`config.mk`:
```
export PLATFORM = ihp-sg13g2
export DESIGN_NAME = lm_event_queue
export DESIGN_NICKNAME = d
export VERILOG_FILES = /design/src/rtl/lm_event_queue.sv
export SDC_FILE = /design/constraint.sdc
export NUM_CORES = 1
export LEC_CHECK = 0
export ABC_AREA = 1
export BUFFER_PORTS_ARGS = -buffer_cell sg13g2_buf_2
export CAP_MARGIN = 20
export CORE_MARGIN = 25
export CORE_UTILIZATION = 60
export CTS_BUF_LIST = sg13g2_buf_4
export CTS_CLUSTER_DIAMETER = 100
export DETAILED_ROUTE_END_ITERATION = 10
export GPL_TIMING_DRIVEN = 0
export PLACE_DENSITY = 0.82
export SLEW_MARGIN = 20
export SYNTH_ARGS = -nofsm -noshare
export SYNTH_HDL_FRONTEND = slang
export SYNTH_SLANG_ARGS = --single-unit
```
`constraint.sdc`:
```
create_clock -name clk -period 2.4 [get_ports clk]
set_clock_uncertainty 0.1 [all_clocks]
set_input_delay 0.24 -clock clk [delete_from_list [all_inputs] [get_ports clk]]
set_output_delay 0.24 -clock clk [all_outputs]
set_load 0.05 [all_outputs]
```
`src/rtl/lm_event_queue.sv`:
```
// Event queue feeding an LED decoder: a circular buffer of event codes, each
// popped code is presented for HOLD_CYCLES clocks, back-to-back when more wait.
module lm_event_queue #(
  parameter int WIDTH       = 4,
  parameter int DEPTH       = 8,
  parameter int HOLD_CYCLES = 50000000
) (
  input  logic                   clk,
  input  logic                   rst,
  input  logic [WIDTH-1:0]       wr_data,
  input  logic                   wr_valid,
  input  logic                   clear_overflow,
  output logic [WIDTH-1:0]       out_data,
  output logic                   out_valid,
  output logic [$clog2(DEPTH):0] count,
  output logic                   overflow
);

  localparam int PW = $clog2(DEPTH);
  localparam int CW = $clog2(DEPTH) + 1;
  localparam int HW = (HOLD_CYCLES > 1) ? $clog2(HOLD_CYCLES) : 1;

  typedef enum logic {
    ST_IDLE = 1'b0,
    ST_SHOW = 1'b1
  } state_t;

  state_t           state_q;
  logic [WIDTH-1:0] mem_q [DEPTH];
  logic [PW-1:0]    wr_ptr_q;
  logic [PW-1:0]    rd_ptr_q;
  logic [CW-1:0]    count_q;
  logic [CW-1:0]    count_d;
  logic             overflow_q;
  logic             overflow_d;
  logic [HW-1:0]    hold_q;
  logic [WIDTH-1:0] out_data_q;
  logic             out_valid_q;

  logic full_s;
  logic hold_last_s;
  logic pop_s;
  logic push_s;
  logic drop_s;

  assign full_s      = (count_q == CW'(DEPTH));
  assign hold_last_s = (hold_q == HW'(HOLD_CYCLES - 1));

  // Pop/push decisions and next-state of the occupancy count and sticky flag
  always_comb begin
    pop_s = 1'b0;
    if (count_q != {CW{1'b0}}) begin
      case (state_q)
        ST_IDLE: pop_s = 1'b1;
        ST_SHOW: pop_s = hold_last_s;
        default: pop_s = 1'b0;
      endcase
    end else begin
      pop_s = 1'b0;
    end

    // A full queue still accepts a write when the same edge frees a slot.
    push_s = wr_valid && (!full_s || pop_s);
    drop_s = wr_valid && !push_s;

    count_d = count_q;
    if (push_s && !pop_s) begin
      count_d = count_q + CW'(1);
    end else if (pop_s && !push_s) begin
      count_d = count_q - CW'(1);
    end else begin
      count_d = count_q;
    end

    overflow_d = overflow_q;
    if (drop_s) begin
      overflow_d = 1'b1;
    end else if (clear_overflow) begin
      overflow_d = 1'b0;
    end else begin
      overflow_d = overflow_q;
    end
  end

  // Entry storage, intentionally not reset
  always_ff @(posedge clk) begin
    if (push_s) begin
      mem_q[wr_ptr_q] <= wr_data;
    end
  end

  // Queue pointers, occupancy and overflow flag
  always_ff @(posedge clk or posedge rst) begin
    if (rst) begin
      wr_ptr_q   <= {PW{1'b0}};
      rd_ptr_q   <= {PW{1'b0}};
      count_q    <= {CW{1'b0}};
      overflow_q <= 1'b0;
    end else begin
      if (push_s) begin
        wr_ptr_q <= wr_ptr_q + PW'(1);
      end
      if (pop_s) begin
        rd_ptr_q <= rd_ptr_q + PW'(1);
      end
      count_q    <= count_d;
      overflow_q <= overflow_d;
    end
  end

  // Presentation FSM with registered outputs and hold counter
  always_ff @(posedge clk or posedge rst) begin
    if (rst) begin
      state_q     <= ST_IDLE;
      hold_q      <= {HW{1'b0}};
      out_data_q  <= {WIDTH{1'b0}};
      out_valid_q <= 1'b0;
    end else begin
      case (state_q)
        ST_IDLE: begin
          hold_q <= {HW{1'b0}};
          if (pop_s) begin
            out_data_q  <= mem_q[rd_ptr_q];
            out_valid_q <= 1'b1;
            state_q     <= ST_SHOW;
          end else begin
            out_data_q  <= {WIDTH{1'b0}};
            out_valid_q <= 1'b0;
          end
        end
        ST_SHOW: begin
          if (hold_last_s) begin
            hold_q <= {HW{1'b0}};
            if (pop_s) begin
              out_data_q  <= mem_q[rd_ptr_q];
              out_valid_q <= 1'b1;
            end else begin
              out_data_q  <= {WIDTH{1'b0}};
              out_valid_q <= 1'b0;
              state_q     <= ST_IDLE;
            end
          end else begin
            hold_q <= hold_q + HW'(1);
          end
        end
        default: begin
          state_q     <= ST_IDLE;
          hold_q      <= {HW{1'b0}};
          out_data_q  <= {WIDTH{1'b0}};
          out_valid_q <= 1'b0;
        end
      endcase
    end
  end

  assign out_data  = out_data_q;
  assign out_valid = out_valid_q;
  assign count     = count_q;
  assign overflow  = overflow_q;

endmodule

```
# After elaboration in Yosys (flattened, before gate mapping)
# Memory sizes are Yosys's and may differ from the RTL's.
# Cells that the tools add are included.
[totals]
reg_bits = 43
ramBits = 32
in_bits = 8
elab_cells = 47
n_memories = 1
[op_classes]
n_addsub = 5
n_eq_ne = 3
mux = 18
bitwise_logic = 1
n_reduce_logical = 11
[mem_list]
columns = ["name", "depth", "width", "rd", "rd_clocked_by_memory_dff", "wr", "line_no", "source"]
rows = [
  ["mem_q", 8, 4, 1, 0, 1, "29", "logic [WIDTH-1:0] mem_q [DEPTH];"],
]
[ops]
columns = ["op", "count"]
rows = [
  ["26-bit one-hot mux with 2 select lines", 1],
  ["26-bit by 1-bit adder with 26-bit output (second input constant)", 1],
  ["26-bit equality test (second input constant)", 1],
  ["26-bit 2-to-1 mux", 1],
  ["4-bit 2-to-1 mux", 4],
  ["1-bit 2-to-1 mux", 8],
  ["4-bit one-hot mux with 2 select lines", 1],
  ["3-bit by 1-bit adder with 3-bit output (second input constant)", 2],
  ["1-bit one-hot mux with 2 select lines", 3],
  ["4-bit by 1-bit adder with 4-bit output (second input constant)", 1],
  ["4-bit equality test (second input constant)", 1],
  ["1-bit logical AND", 4],
  ["2-bit nonzero test", 2],
  ["4-bit nonzero test", 1],
  ["4-bit by 1-bit subtractor with 4-bit output (second input constant)", 1],
  ["1-bit zero test", 3],
  ["2-bit by 1-bit != test with 1-bit output (second input constant)", 1],
  ["1-bit logical OR", 1],
  ["1-bit NOT", 1],
]

# Depth between registers and ports, before layout
# Gate-level depths: netlist (run 1).
[depth]
word_depth = 9
mapped_depth = 18
ltp_nobuf = 18

# Worst setup path before layout (run 1)
# OpenSTA, ideal clock, no wires.
[synth_path]
path_kind = "register to register"
from = "register hold_q[2]"
to = "register hold_q[25]"
setup_ns = 0.119
arrival_ns = 1.532
path_slack_ns = 0.649
stages_incl_launch_ff = 12
period_less_slack_ns = 1.751
cell_sequence = "dfrbpq_1 > inv_8 > nor3_2 > nand4_1 > nor3_2 > nand4_1 > nor3_2 > nand3_1 > nor3_2 > nand2_2 > nand2b_2 > nor2b_2"
[synth_via]
elab_chain_len = 3
elab_cells_between_ends = 4
[synth_rtl]
columns = ["element", "line_no", "source"]
rows = [
  ["start, declared", "36", "logic [HW-1:0] hold_q;"],
  ["start signal, assigned", "115", "hold_q <= {HW{1'b0}};"],
  ["start signal, assigned", "121", "hold_q <= {HW{1'b0}};"],
  ["start signal, assigned", "133", "hold_q <= {HW{1'b0}};"],
  ["26-bit by 1-bit adder with 26-bit output / 26-bit equality test (equally long branches)", "143, 47", ""],
  ["26-bit 2-to-1 mux *", "132", "if (hold_last_s) begin"],
  ["26-bit one-hot mux with 2 select lines *", "119", "case (state_q)"],
]
# Every way passes the cells marked *; elsewhere a longest branch is shown, timed or not.
# A chain may end at the register's enable or synchronous reset.

# Worst setup path in the final report (run 1)
# Same ends and word-level chain as after synthesis.

==> results of run 1 <==
[metal layers]
layer   global-route usage (%)  part of all wire, %  vias to the layer above  routed length (µm)
Metal5                       0                 0.11                        -                  11
Metal4                   0.327                  4.1                        2                 422
Metal3                    9.01                   38                       58                3950
Metal2                    17.2                   57                     1214                5930
Metal1                       -                    -                     1462                   -
[state kept, by name, indices dropped and copies added (netlist names)]
register and cells:
mem_q 32, hold_q 26, wr_ptr_q 3, state_q 1, rd_ptr_q 3, overflow 1
count 4, out_valid 1, out_data 4
[how the worst max path moves through the flow]
stage | endpoint | cells past startpoint
after floorplan | hold_q[25]$_DFF_PP0_ | 11
after global placement | hold_q[25]$_DFF_PP0_ | 11
after detailed placement | hold_q[25]$_DFF_PP0_ | 11
after CTS | hold_q[25]$_DFF_PP0_ | 11
after global routing | count[3]$_DFFE_PP0P_ | 15
final | hold_q[25]$_DFF_PP0_ | 11
[report_power, final]
group	total [W]	internal [W]	switching, W
Combinational	0.000656	0.000264	0.000392
Clock	0.000537	0.000264	0.000273
Sequential	0.00232	0.00218	0.000139
[logic make-up (layout without fill, tap and decap cells)]
group / count (synthesis) / in the layout
AOI/OAI and AO/OA: 65 / 65
DFF: 75 / 75
xor gates and xnor gates: 6 / 6
buffers and inverters: 55 / 106
other: 1 / 32
muxes: 2 / 2
and+or+nand+nor: 191 / 191
[tightest hold or removal path, cell delays in order]
cell,delay (ns)
buf_2,0.05
nand2b_1,0.07
o21ai_1,0.04
[layout by cell type, fill, tap and decap left out]
cell type	synthesis	final
nand2_2	4	4
xor2_1	1	1
buf_1	6	18
nand2_1	64	64
nor2_1	50	50
nand2b_1	3	3
buf_4	0	17
inv_8	1	1
nand3_1	8	8
nor2b_1	18	18
inv_2	1	1
inv_1	47	52
dfrbpq_1	75	75
buf_2	0	17
mux2_1	2	2
o21ai_1	48	48
tiehi	1	32
a21oi_1	12	12
nand2b_2	1	1
nand4_1	3	3
or2_1	3	3
nor3_1	23	23
nor2_2	1	1
and2_1	3	3
a21o_1	1	1
a22oi_1	2	2
nor4_1	5	5
nor2b_2	1	1
a221oi_1	2	2
nor3_2	4	4
xnor2_1	5	5
[area by class of cell]
class / count / area (µm²) / area share (%)
buffer: 6 / 43.5 / 0.616
clock buffer: 17 / 247 / 3.49
clock inverter: 5 / 27.2 / 0.385
inverter: 49 / 281 / 3.98
multi-input combinational: 264 / 2320 / 32.8
sequential: 75 / 3670 / 52.0
tie: 32 / 232 / 3.29
timing repair buffer: 29 / 241 / 3.42
[metrics by stage]
stage | power, W | utilization (%) | instances | setup WS, ns | area, µm²
final | 0.00351 | 70.6 | 477 | 0.260 | 7070
after global routing | 0.00368 | 70.6 | 477 | 0.0703 | 7070
after detailed placement | 0.00299 | 67.9 | 455 | 0.319 | 6790
after global placement | 0.00294 | 67.0 | 443 | 0.411 | 6700
after floorplan | 0.00281 | - | 426 | 0.649 | 6550
after CTS | 0.00353 | 70.6 | 477 | 0.292 | 7070
==> flow_summary.ini, run 1 <==
[cells_and_area]
drive_above_1_share_pct = 9.85
synthToLayoutAreaGrowth_pct = 11.7
diodes = 0
fillers = 489
layout.nets = 482

[critical_path]
cp-end-kind = flop
max_stage_delay_ns = 0.27
cpMaxStageDelayCell = nand4_1
cpMostUsedCell = nor3_2
rrSetupSlack_ns = 0.26
cp_top_family = simple AND/OR/NAND/NOR gates
worstReg2RegStart = hold_q[2]$_DFF_PP0_
rr_worst_depth = 11
critical_path_class = reg -> reg
setup.worst_path.start = hold_q[2]$_DFF_PP0_
worst_ep_arrival_time_ns = 2.21
cp_max_fo = 4
reg2reg_to = hold_q[25]$_DFF_PP0_
required_ns = 2.47
startpoint_type = flop
crit_path_cell_trace = inv_8, nor3_2, nand4_1, nor3_2, nand4_1, nor3_2, nand3_1, nor3_2, nand2_2, nand2b_2, nor2b_2
worst-path-buf-inv = 1

[power]
leakagePower_nw = 214
power_density_nw_per_um2 = 497
ir_drop_v = 0.00688

[drt]
wl_per_cell_um = 21.6
routed_via_density = 5.74
drc = 0
vias = 2736
postRouteAntennaNets = 0
drt_pass1_iterations = 4
drt_iter0_drc = 165
wl_mm = 10.3

[sta]
setup_tns_ns = 0
max_freq_mhz = 467
slew-limit-headroom_pct = 89.4
min_period_ns = 2.14
hold-worst-slack_ns = 0.0452
rsz0062_at_grt = no
finalHoldViolCount = 0
max_slew.worst_pin.slew_ns = 0.266
drv_fanout = 1
timing.final.crit_share_pct = 89.2
slew_viol_final = 0
finalSetupViolCount = 0

[status]
violations = fanout limit
status = finished with violations

[clock_tree]
cts_buffers = 17
root_buffer = buf_4
path_clk_slew_ns = 0.04
ctsHoldBuffers = 0
cts_buffer_depth = 2
cts_tree = done
post-cts-setup-buffers = 0
clk_latency_ns = 0.29
htreeDepth = 4
cts_resized = 0
clock_sinks = 75

[die]
tap_cells = 0
dieArea_um2 = 23300
rows = 26
die_w_um = 153
io-pin-count = 18
die_h_um = 153
start_util_pct = 63.2
core_um2 = 10000

[global_route]
grt_usage_pct = 6.39
antenna_found_initial = 0
grt_start_max_net_pins = 17
grt_pass1_wl_mm = 17.2
grt_pass1_vias = 2853
grt_overflow = 0

[synth]
synthMuxAreaShare_pct = 0.574
synth_commonest_cells = dfrbpq_1 (75), nand2_1 (64), nor2_1 (50), o21ai_1 (48), inv_1 (47)
synth_area_leaders = dfrbpq_1 (58%), nand2_1 (7.3%), o21ai_1 (6.9%)
ys.flop_type = dfrbpq_1
ys_types = 29
synth_area_leader_cell = dfrbpq_1
synth-xor-area-share_pct = 1.38
yosysTopAreaCellShare_pct = 58.1
yosysSeqAreaShare_pct = 58.1
yosys.area_share.simple_pct = 25.1
synth_comb_area_leader = simple AND/OR/NAND/NOR gates
synth-compound-area-share_pct = 9.61
yosys_warnings = 1
synth.most_common_cell = dfrbpq_1
syn_area_um2 = 6320
syn_inst = 395
ys_ff_latch = 75
syn_area_per_cell_um2 = 16.0

[hold_path]
worstHoldStart = clear_overflow
hp-class = in -> reg
hold-path-endpoint = overflow$_DFFE_PP0P_
hold_depth = 3

[place]
dp_hpwl_mm = 7.80
place.gp.congestion = 0.460
io_buffers = 17

[run]
drv_cap = 0
No activity file was read; power rests on OpenSTA's default activity.
==> run 2, diff against run 1 <==
- REMOVE_ABC_BUFFERS: default -> 1
==> run 2 against run 1 <==
Against the previous run: the flow still finishes with violations (fanout limit); flip-flop and latch count stayed put; sequential power hardly changed; via count is 3.9% higher.
==> flow_summary.ini, run 2 (synthesis gave the netlist of run 1 again) <==
[clock_tree]
cts_tree = done
clk_latency_ns = 0.28
cts_buffer_depth = 2
root_buffer = buf_4
path_clk_slew_ns = 0.04
clock_sinks = 75
cts_buffers = 17
htreeDepth = 4

[status]
status = finished with violations
violations = fanout limit

[place]
place.gp.congestion = 0.453
dp_slack_ns = 0.141
io_buffers = 17
dp_hpwl_mm = 7.87

[power]
combPwrFrac_pct = 18.9
ir_drop_v = 0.00767
power_density_nw_per_um2 = 499
total_power_w = 0.00352
seqPwrFrac_pct = 65.9
p_int_w = 0.00270
leakagePower_nw = 217
switching_share_pct = 23.1
clock_power_share_pct = 15.2
p_switching_w = 0.000814

[die]
io-pin-count = 18
core_um2 = 10000
tap_cells = 0
start_util_pct = 63.2
die_w_um = 153
die_h_um = 153
rows = 26
dieArea_um2 = 23300

[cells_and_area]
largest_reg_flops = 32
synthToLayoutAreaGrowth_pct = 11.5
layout_commonest_cell = dfrbpq_1
top_register = mem_q
diodes = 0
drive_above_1_share_pct = 9.89
final_cell_mix = dfrbpq_1 (75), nand2_1 (64), inv_1 (52)
fillers = 477
layout.nets = 480
top_regs = mem_q (32), hold_q (26)

[sta]
max_freq_mhz = 464
slew-limit-headroom_pct = 83.3
drv_fanout = 1
setup_slack_ns = 0.246
min_period_ns = 2.15
rsz0062_at_grt = no
max_slew.worst_pin.slew_ns = 0.419
slew_viol_final = 0
finalSetupViolCount = 0
setup_tns_ns = 0
timing.final.crit_share_pct = 89.7
finalHoldViolCount = 0

[critical_path]
startpoint_type = flop
required_ns = 2.43
critical_path_class = reg -> reg
cp-end-kind = flop
cp_max_fo = 8
worst_ep_arrival_time_ns = 2.19

[hold_path]
hp-class = in -> reg

[global_route]
grt_pass1_wl_mm = 17.1
grt_start_max_net_pins = 17
antenna_found_initial = 0
grt_overflow = 0
grt_usage_pct = 6.41
grt_pass1_vias = 2769

[drt]
wl_mm = 10.4
drt_pass1_iterations = 4
drt-metal2-wl_mm = 5.76
wl_metal3_mm = 4.00
route.metal4.wl_um = 609
drc = 0
drt_iter0_drc = 224
postRouteAntennaNets = 0
wl_per_cell_um = 21.9
routed_via_density = 5.98
vias = 2842

[run]
drv_cap = 0
==> run 2: changes by cell type in the layout (fill, tap and decap cells not counted) <==
cell   before  now
buf_1      18   16
==> run 2: area by class of cell <==
type | count | area [µm²] | area share [%]
Clock inverter | 5 | 27.2 | 0.386
Sequential cell | 75 | 3670 | 52.1
Timing Repair Buffer | 33 | 270 | 3.83
Multi-Input combinational cell | 264 | 2320 | 32.9
Tie cell | 32 | 232 | 3.29
Clock buffer | 17 | 247 | 3.50
Inverter | 49 | 281 | 3.99
==> run 2: timing repair <==
action | 4_1_cts | 5_1_grt
endpoints found under the setup margin | 0 | 6
gates resized for setup | 0 | 0
hold buffers | 0 | 0
endpoints found under the hold margin | 0 | 0
setup buffers | 0 | 1
==> run 2: path summary, 6_finish.rpt <==
kind | slack, ns | from | depth (start not counted) | to
max | 0.25 | hold_q[2]$_DFF_PP0_ | 10 | mem_q[5][1]$_DFFE_PP_
min | 0.05 | clear_overflow | 3 | overflow$_DFFE_PP0P_
max reg2reg | 0.25 | hold_q[2]$_DFF_PP0_ | 10 | mem_q[5][1]$_DFFE_PP_
min reg2reg | 0.18 | hold_q[0]$_DFF_PP0_ | 1 | hold_q[0]$_DFF_PP0_
max in group asynchronous | 1.56 | rst | 4 | hold_q[9]$_DFF_PP0_
min in group asynchronous | 0.28 | rst | 3 | wr_ptr_q[1]$_DFFE_PP0P_
==> run 2: stage by stage <==
stage                     util, %  hold WS (ns)  area (µm²)  std cells
after floorplan                 -         0.158        6510        420
after global placement       66.6         0.170        6660        437
after detailed placement     67.7         0.172        6770        452
after CTS                    70.4        0.0323        7040        474
after global routing         70.5        0.0235        7050        475
final                        70.5        0.0495        7050        475
==> run 2: power groups by stage <==
stage	Clock (W)	Sequential (W)	Combinational, W
3_5_place_dp	0	0.00233	0.000656
6_report	0.000534	0.00232	0.000665
3_3_place_gp	0	0.00233	0.000608
5_1_grt	0.000606	0.00234	0.000747
2_1_floorplan	0	0.00236	0.000439
4_1_cts	0.000552	0.00232	0.000662
==> run 2: metal layers <==
metal / GRT usage (%) / part of all wire [%] / vias to the layer above
Metal1: - / - / 1462
Metal2: 17.5 / 55 / 1276
Metal3: 8.88 / 38 / 100
Metal4: 0.308 / 5.9 / 4
Metal5: 0 / 0.27 / -
==> run 2: critical path, stage by stage, from the launching register on <==
cell	delay (ns)
dfrbpq_1	0.25
inv_8	0.04
nor3_2	0.17
nand4_1	0.19
nand2_1	0.09
nand2_2	0.12
nand2_1	0.08
nand2_1	0.17
nor2b_1	0.22
nand3_1	0.42
o21ai_1	0.18
